### src/rtl/fu_scheduler_if.sv
// Dispatch, issue and status bundle between the front end / reservation station and fu_scheduler.
// The master side drives dispatch and issue strobes; the slave side (the scheduler) drives status.
interface fu_scheduler_if #(
  parameter int CNT_W = 7
);
  logic             dispatch_valid;
  logic             dispatch_is_mem;
  logic             dispatch_ready;
  logic [1:0]       fu_pos;
  logic [2:0]       issue_valid;
  logic             flush;
  logic [2:0]       fu_table;
  logic [2:0]       fu_done;
  logic [CNT_W-1:0] rs_count;
  logic             rs_full;
  logic             rs_empty;
  logic             issue_err;

  modport master (
    output dispatch_valid, dispatch_is_mem, issue_valid, flush,
    input  dispatch_ready, fu_pos, fu_table, fu_done, rs_count, rs_full, rs_empty, issue_err
  );

  modport slave (
    input  dispatch_valid, dispatch_is_mem, issue_valid, flush,
    output dispatch_ready, fu_pos, fu_table, fu_done, rs_count, rs_full, rs_empty, issue_err
  );
endinterface

### src/rtl/fu_scheduler.sv
// RS occupancy tracker and FU scheduler for ALU0, ALU1 and MEM: load-balanced ALU choice,
// per-FU pending counts, fixed-latency busy tracking, free mask and completion pulses.
module fu_scheduler #(
  parameter int RS_DEPTH = 64,
  parameter int CNT_W    = 7,
  parameter int ALU_LAT  = 1,
  parameter int MEM_LAT  = 3
) (
  input logic           clk,
  input logic           rst,
  fu_scheduler_if.slave bus
);
  localparam int         NUM_FU  = 3;
  localparam int         MAX_LAT = (MEM_LAT > ALU_LAT) ? MEM_LAT : ALU_LAT;
  localparam int         LAT_W   = (MAX_LAT > 1) ? $clog2(MAX_LAT) : 1;
  localparam logic [1:0] FU_MEM  = 2'd2;

  typedef enum logic {IDLE, BUSY} fu_state_e;

  fu_state_e          state_q [NUM_FU];
  fu_state_e          state_d [NUM_FU];
  logic [LAT_W-1:0]   cnt_q   [NUM_FU];
  logic [LAT_W-1:0]   cnt_d   [NUM_FU];
  logic [CNT_W-1:0]   pend_q  [NUM_FU];
  logic [CNT_W-1:0]   pend_d  [NUM_FU];
  logic [CNT_W-1:0]   count_q, count_d;
  logic               alu_ptr_q, alu_ptr_d;
  logic               err_q, err_d;
  logic [NUM_FU-1:0]  done_q, done_d;
  logic [NUM_FU-1:0]  accept;
  logic               rs_full, dispatch_fire, take, tie, alu_sel;
  logic [1:0]         fu_pos;

  function automatic logic [LAT_W-1:0] lat_load(input int fu);
    return (fu == 2) ? LAT_W'(MEM_LAT - 1) : LAT_W'(ALU_LAT - 1);
  endfunction

  assign rs_full       = (count_q == CNT_W'(RS_DEPTH));
  assign dispatch_fire = bus.dispatch_valid & ~rs_full;
  // A flush squashes the dispatch in the same cycle, including its effect on alu_ptr.
  assign take          = dispatch_fire & ~bus.flush;
  assign tie           = (pend_q[0] == pend_q[1]);
  assign alu_sel       = tie ? alu_ptr_q : (pend_q[1] < pend_q[0]);
  assign fu_pos        = bus.dispatch_is_mem ? FU_MEM : {1'b0, alu_sel};

  always_comb begin
    // NOTE: every variable gets a default first so no path can leave it unassigned and infer a latch.
    state_d   = state_q;
    cnt_d     = cnt_q;
    pend_d    = pend_q;
    done_d    = '0;
    accept    = '0;
    err_d     = err_q;
    alu_ptr_d = alu_ptr_q;

    for (int i = 0; i < NUM_FU; i++) begin
      accept[i] = bus.issue_valid[i] && !bus.flush && (state_q[i] == IDLE) && (pend_q[i] != '0);
      if (bus.issue_valid[i] && !bus.flush && !accept[i])
        err_d = 1'b1;

      if (state_q[i] == IDLE) begin
        if (accept[i]) begin
          state_d[i] = BUSY;
          cnt_d[i]   = lat_load(i);
        end
      end else if (cnt_q[i] == '0) begin
        state_d[i] = IDLE;
      end else begin
        cnt_d[i] = cnt_q[i] - LAT_W'(1);
      end
      // The pulse marks the final busy cycle, so it lines up with issue time + latency.
      done_d[i] = (state_d[i] == BUSY) && (cnt_d[i] == '0);

      if (bus.flush)
        pend_d[i] = '0;
      else if (take && (fu_pos == 2'(i)) && !accept[i])
        pend_d[i] = pend_q[i] + CNT_W'(1);
      else if (accept[i] && !(take && (fu_pos == 2'(i))))
        pend_d[i] = pend_q[i] - CNT_W'(1);
    end

    if (bus.flush)
      count_d = '0;
    else
      count_d = count_q + CNT_W'(take) - CNT_W'($countones(accept));

    if (take && !bus.dispatch_is_mem && tie)
      alu_ptr_d = ~alu_ptr_q;
  end

  always_ff @(posedge clk) begin
    if (rst) begin
      // NOTE: the per-FU arrays are control state, not storage, so each element is reset explicitly.
      for (int i = 0; i < NUM_FU; i++) begin
        state_q[i] <= IDLE;
        cnt_q[i]   <= '0;
        pend_q[i]  <= '0;
      end
      count_q   <= '0;
      alu_ptr_q <= 1'b0;
      err_q     <= 1'b0;
      done_q    <= '0;
    end else begin
      // NOTE: non-blocking assignments so every register samples the same pre-edge values.
      state_q   <= state_d;
      cnt_q     <= cnt_d;
      pend_q    <= pend_d;
      count_q   <= count_d;
      alu_ptr_q <= alu_ptr_d;
      err_q     <= err_d;
      done_q    <= done_d;
    end
  end

  assign bus.dispatch_ready = ~rs_full;
  assign bus.fu_pos         = fu_pos;
  assign bus.fu_table       = {state_q[2] == IDLE, state_q[1] == IDLE, state_q[0] == IDLE};
  assign bus.fu_done        = done_q;
  assign bus.rs_count       = count_q;
  assign bus.rs_full        = rs_full;
  assign bus.rs_empty       = (count_q == '0);
  assign bus.issue_err      = err_q;
endmodule

### src/flat_wrapper.sv
// flat-port wrapper written by rule: the top's interface ports become plain ports
module fu_scheduler_flat 
#(
  parameter int RS_DEPTH = 64,
  parameter int CNT_W    = 7,
  parameter int ALU_LAT  = 1,
  parameter int MEM_LAT  = 3
)
  (clk, rst, bus_dispatch_valid, bus_dispatch_is_mem, bus_issue_valid, bus_flush, bus_dispatch_ready, bus_fu_pos, bus_fu_table, bus_fu_done, bus_rs_count, bus_rs_full, bus_rs_empty, bus_issue_err);
  fu_scheduler_if #(.CNT_W(CNT_W)) bus_i ();
  input logic clk;
  input logic rst;
  input wire logic [$bits(bus_i.dispatch_valid)-1:0] bus_dispatch_valid;
  input wire logic [$bits(bus_i.dispatch_is_mem)-1:0] bus_dispatch_is_mem;
  input wire logic [$bits(bus_i.issue_valid)-1:0] bus_issue_valid;
  input wire logic [$bits(bus_i.flush)-1:0] bus_flush;
  output wire logic [$bits(bus_i.dispatch_ready)-1:0] bus_dispatch_ready;
  output wire logic [$bits(bus_i.fu_pos)-1:0] bus_fu_pos;
  output wire logic [$bits(bus_i.fu_table)-1:0] bus_fu_table;
  output wire logic [$bits(bus_i.fu_done)-1:0] bus_fu_done;
  output wire logic [$bits(bus_i.rs_count)-1:0] bus_rs_count;
  output wire logic [$bits(bus_i.rs_full)-1:0] bus_rs_full;
  output wire logic [$bits(bus_i.rs_empty)-1:0] bus_rs_empty;
  output wire logic [$bits(bus_i.issue_err)-1:0] bus_issue_err;
  assign bus_i.dispatch_valid = bus_dispatch_valid;
  assign bus_i.dispatch_is_mem = bus_dispatch_is_mem;
  assign bus_i.issue_valid = bus_issue_valid;
  assign bus_i.flush = bus_flush;
  assign bus_dispatch_ready = bus_i.dispatch_ready;
  assign bus_fu_pos = bus_i.fu_pos;
  assign bus_fu_table = bus_i.fu_table;
  assign bus_fu_done = bus_i.fu_done;
  assign bus_rs_count = bus_i.rs_count;
  assign bus_rs_full = bus_i.rs_full;
  assign bus_rs_empty = bus_i.rs_empty;
  assign bus_issue_err = bus_i.issue_err;
  fu_scheduler #(.RS_DEPTH(RS_DEPTH), .CNT_W(CNT_W), .ALU_LAT(ALU_LAT), .MEM_LAT(MEM_LAT)) u_core (.clk(clk), .rst(rst), .bus(bus_i));
endmodule
### config.mk
export PLATFORM = ihp-sg13g2
export DESIGN_NAME = fu_scheduler_flat
export DESIGN_NICKNAME = d
export VERILOG_FILES = /design/src/rtl/fu_scheduler_if.sv /design/src/rtl/fu_scheduler.sv /design/src/flat_wrapper.sv
export SDC_FILE = /design/constraint.sdc
export NUM_CORES = 1
export LEC_CHECK = 0
export BUFFER_PORTS_ARGS = -buffer_cell sg13g2_buf_2
export CAP_MARGIN = 40
export CORE_MARGIN = 17
export CORE_UTILIZATION = 60
export CTS_CLUSTER_DIAMETER = 120
export DETAILED_ROUTE_END_ITERATION = 7
export PLACE_DENSITY = 0.84
export RECOVER_POWER = 100
export SLEW_MARGIN = 30
export SYNTH_ARGS = -nofsm -noshare
export SYNTH_HDL_FRONTEND = slang
export SYNTH_SLANG_ARGS = --single-unit
### constraint.sdc
create_clock -name clk -period 2.4 [get_ports clk]
set_input_delay 0.72 -clock clk [delete_from_list [all_inputs] [get_ports clk]]
set_output_delay 0.72 -clock clk [all_outputs]
set_load 0.1 [all_outputs]
## After elaboration in Yosys (flattened, before gate mapping)

Index checks and enable logic that the tools add are counted.

| operators by class | value |
|---|---|
| add/sub/neg operators | 13 |
| $lt $le $gt $ge | 1 |
| eq/ne operators | 4 |
| multiplexer cells | 29 |
| bitwise logic cells | 8 |
| reduce and logical (&&, ||, !) cells | 50 |

Operators by type and width:

| cell | count |
|---|---|
| two-way mux 7 bit | 6 |
| logical AND 1 bit | 26 |
| adder 7 x 1 -> 7 bit (second input constant) | 3 |
| nonzero test 7 bit | 3 |
| subtractor 7 x 1 -> 7 bit (second input constant) | 3 |
| two-way mux 2 bit | 10 |
| adder 7 x 1 -> 7 bit | 2 |
| zero test 2 bit | 7 |
| two-way mux 1 bit | 13 |
| zero test 1 bit | 8 |
| equality test 7 bit | 1 |
| equality test 7 bit (second input constant) | 1 |
| zero test 7 bit | 1 |
| less-than comparator 7 bit | 1 |
| subtractor 7 bit | 1 |
| inverter 1 bit | 6 |
| nonzero test 2 bit | 3 |
| subtractor 2 x 1 -> 2 bit (second input constant) | 3 |
| nonzero test 3 bit | 1 |
| adder 1 x 1 -> 2 bit | 1 |
| bitwise AND 1 bit | 2 |
| equality test 2 x 1 -> 1 bit (second input constant) | 1 |
| equality test 2 bit (second input constant) | 1 |
| OR reduction 2 bit | 1 |

| word-level totals | value |
|---|---|
| bits in registers | 42 |
| bits of input ports | 8 |
| output and inout port bits | 19 |
| word-level logic and storage cells | 118 |

## Longest topological paths before layout

| depth | value |
|---|---|
| word-level depth | 9 |
| mapped depth | 11 |

## Worst setup path before layout

No wires, ideal clock.

| path | value |
|---|---|
| path type | register to output |
| start | reg u_core.pend_q[15] in the netlist's numbering |
| end | out bus_fu_pos[0] |
| arrival time | 1572 ps |
| required time | 1680 ps |
| slack | 108 ps |
| cell stages (with the launch flop) | 8 |
| cell sequence | dfrbpq_1 buf_2 xnor2_1 and4_1 and4_1 a221oi_1 buf_1 nor2_1 |

| between the ends | value |
|---|---|
| word-level cells in the longest chain between the ends | 3 |
| elaborated cells on any way between the ends | 4 |
| classes of those cells | order compare: 1; eq/ne: 1; mux: 2 |

Ends and longest elaborated chain:

| what | RTL line | source |
|---|---|---|
| start: declaration | fu_scheduler.sv:24 | `logic [CNT_W-1:0] pend_q [NUM_FU];` |
| start signal: assignment | fu_scheduler.sv:107 | `pend_q <= pend_d;` |
| less-than comparator 7 bit / equality test 7 bit (equally long branches) | fu_scheduler.sv:43, fu_scheduler.sv:42 |  |
| two-way mux 1 bit * | fu_scheduler.sv:43 | `assign alu_sel = tie ? alu_ptr_q : (pend_q[1] < pend_q[0]);` |
| two-way mux 2 bit * | fu_scheduler.sv:44 | `assign fu_pos = bus.dispatch_is_mem ? FU_MEM : {1'b0, alu_sel};` |
| end: declaration | flat_wrapper.sv:18 | `output wire logic [$bits(bus_i.fu_pos)-1:0] bus_fu_pos;` |

Mark *: on every way between the ends. The rest lies on a longest branch, timed or not.

## Final worst setup path

| path | value |
|---|---|
| start | in bus_flush |
| end | reg u_core.count_q[5], in the netlist u_core.bus.rs_count[5] |

| between the ends | value |
|---|---|
| word-level cells in the longest chain between the ends | 7 |
| elaborated cells on any way between the ends | 17 |
| classes of those cells | add/sub: 4; bitwise: 2; reduce/logical: 11 |

Ends and longest elaborated chain:

| what | RTL line | source |
|---|---|---|
| start: declaration | flat_wrapper.sv:16 | `input wire logic [$bits(bus_i.flush)-1:0] bus_flush;` |
| zero test 1 bit | fu_scheduler.sv:57 | `accept[i] = bus.issue_valid[i] && !bus.flush && (state_q[i] == IDLE) && (pend_q[i] != '0);` |
| logical AND 1 bit (3 in series) | fu_scheduler.sv:57 |  |
| adder 1 x 1 -> 2 bit (implied by the code) | fu_scheduler.sv:85 | `count_d = count_q + CNT_W'(take) - CNT_W'($countones(accept));` |
| adder 7 x 1 -> 7 bit (implied by the code) | fu_scheduler.sv:85 |  |
| subtractor 7 bit | fu_scheduler.sv:85 |  |
| end signal: assignment | fu_scheduler.sv:108 | `count_q <= count_d;` |
| end: declaration | fu_scheduler.sv:26 | `logic [CNT_W-1:0] count_q, count_d;` |

Parallel ways exist; a longest one is shown, timed or not.
A chain may end at the register's enable or synchronous reset.

==> flow_summary.yaml <==
clock_tree:
  clock-sinks: 42
  postCtsSetupRepairBufs: 0
  cts-root-to-sink-buffers: 2
  maximum_level_of_the_cts_h_tree: 3
  total_clock_buffers_created_by_cts: 9
  cts-resized-gates: 0
  cts_hold_buffers: 0
  clock-root-buffer: "buf_4"
  cts_tree: "done"
  clk_latency_ps: 230
  clock_edge_transition_at_the_registers_on_the_reported_setup_and_hold_paths_ps: 40
sta:
  hold_violations: 0
  maxSlewHeadroom_pct: 83.1
  fin_skew_ps: 7.79
  transition_time_at_the_pin_with_the_least_slew_margin_ps: 424
  timing.final.max_slew_violations: 0
  period_minus_slack_ps: 2180
  fmaxAchievable_ghz: 0.458
  finalHoldWorstSlack_ps: 309
  fin_setup_tns_ps: 0
  rsz0062_at_grt: "no"
  finalSetupViolCount: 0
  number_of_max_fanout_violations_in_the_final_report: 0
  post-route-period-util_pct: 91.0
synth:
  synth.largest_area_cell: "dfrbpq_1"
  synth-xor-area-share_pct: 8.65
  synth_area_sq_um: 5200
  total_number_of_yosys_warnings: 1
  number_of_distinct_library_cells_after_synthesis: 33
  synthDominantCellAreaShare_pct: 39.6
  compound_gate_portion_of_the_synthesized_area_pct: 12.4
  share_of_the_yosys_chip_area_belonging_to_registers_pct: 39.6
  main_combinational_cell_family_by_area_after_synthesis: "simple AND/OR/NAND/NOR gates"
  synth_common_cells: "44 x nor2_1, 42 x dfrbpq_1, 23 x xnor2_1"
  synthesis.area_per_instance_sq_um: 15.1
  postSynth.topFlopCell: "dfrbpq_1"
  synth-simple-area-share_pct: 31.0
  synth.ff_latch_count: 42
  ys_top_cells_by_area: "dfrbpq_1 40%, xnor2_1 6.4%, nor2_1 6.1%, o21ai_1 3.1%, a221oi_1 3.1%"
  synth.most_common_cell: "nor2_1"
  synth.area.mux_share_pct: 2.44
  cells_after_synth: 344
route:
  route.detailed.drc: 0
  routedWlPerCell_microns: 21.3
  detail_route.first_pass.iterations: 4
  avgViaCountPerCell: 6.04
  via_count: 2597
  count_of_routing_violations_after_the_opening_detailed_route_iteration: 137
  postRouteAntennaNets: 0
  finalWirelength_microns: 9180
die:
  chipWidth_microns: 127
  core_region_area_sq_um: 8400
  core.rowCount: 24
  start_util_pct: 61.9
  pin_count: 27
  floorplan.tapcells: 0
  fp.dieArea_sq_um: 16200
  die_h_microns: 127
critical_path:
  critPathLaunch: "bus_flush"
  cp.arrival_ps: 2290
  worstReg2RegStart: "u_core.pend_q[8]"
  critPathMaxFanout: 8
  startpoint_type: "input pin"
  worst_setup_path_end_kind: "flip-flop"
  critPathRequiredTime_ps: 2510
  setup.worst_path.class: "input pin to flip-flop"
power:
  irDropWorstVdd_mv: 4.51
  power_density_nw_per_um2: 246
  p_leak_uw: 0.175
grt:
  global_route_wire_length_before_repair_microns: 15100
  grt_antenna_before_repair: 0
  global_route.overflow_total: 0
  largest_net_degree_at_the_start_of_global_routing: 9
  gr-usage-all-layers_pct: 8.27
  vias_in_the_first_global_route: 2577
final_layout:
  multi_input_comb_area_sq_um: 2820
  antenna-diode-count: 0
  final_cells: 430
  n_fill_cell: 458
  area_delta_synth_final_pct: 11.4
  layout-drive-gt1-share_pct: 4.42
  finish.net_count: 434
  register_area_sq_um: 2060
placement:
  placedCellCount: 415
  globalplace.congestion: 0.501
  port_buffer_count: 26
  post-dp-hpwl_microns: 7080
job:
  max_capacitance_violation_count: 0
min_path:
  hold_path_startpoint: "u_core.bus.issue_err"
  worst_hold_path_type: "flip-flop to flip-flop"
run_status:
  run_status: "completed"
## per-stage QoR
step	worst slack [ps]	total power (uW)	utilization, %	instance area, sq um
6_report	215	1420	68.9	5790
3_3_place_gp	122	1130	67.6	5680
2_1_floorplan	108	1100	-	5500
3_5_place_dp	61.8	1130	67.6	5680
4_1_cts	242	1430	69.5	5840
5_1_grt	95.4	1480	68.9	5790
## state kept, by name (all words and copies together) (netlist names)
name,count
u_core.bus.rs_count,7
u_core.alu_ptr_q,1
u_core.bus.fu_done,3
u_core.cnt_q,6
u_core.state_q,3
u_core.pend_q,21
u_core.bus.issue_err,1
## cell type report
cell class	count	area share [%]
clock buffers	9	2.26
clock inverters	6	0.564
inverters	16	1.50
multi-input cells	267	48.7
flip-flops and latches	42	35.5
tie cells	42	5.26
repair buffers	48	6.20
## worst max-delay path, cell delays in order
cell	delay (ps)
buf_1	110
nand2b_1	110
a21oi_1	230
nand2_1	270
nor3_1	190
a21oi_1	90
a221oi_1	240
mux2_1	170
mux2_1	160
## power breakdown
part / internal, uW / switching [uW]
registers: 958 / 8.56
clock network: 145 / 161
logic: 44.7 / 105
## logic make-up (layout without fill, tap and decap cells)
group                     count (synthesis)  count (layout)
other                                     1              42
DFF                                      42              42
xor gates and xnor gates                 31              31
and+or+nand+nor                         169             169
muxes                                     7               7
buffers and inverters                    34              79
AOI/OAI and AO/OA                        60              60
## path summary, 6_finish.rpt
| check | to | slack (ps) | depth (start not counted) |
|---|---|---|---|
| setup / recovery | u_core.bus.rs_count[5] | 220 | 9 |
| hold reg to reg | u_core.bus.issue_err | 310 | 2 |
| setup reg to reg | u_core.bus.rs_count[5] | 290 | 8 |
| hold / removal | u_core.bus.issue_err | 310 | 2 |
## placed cells by master, fill, tap and decap left out, drive strengths merged, types with 12 or more instances in the layout
cell type	n
a21oi	19
buf	57
dfrbpq	42
inv	22
nand2	19
nand2b	14
nor2	44
nor2b	12
nor4	16
o21ai	18
tiehi	42
xnor2	23
## metal layers
| metal | up-vias | routed length, microns | global-route usage, % |
|---|---|---|---|
| Metal5 | - | 29 | 0 |
| Metal4 | 2 | 288 | 0 |
| Metal3 | 73 | 3730 | 12.4 |
| Metal2 | 1142 | 5130 | 21.8 |
| Metal1 | 1380 | - | - |
Note: power is estimated with default switching activity, not from simulation.
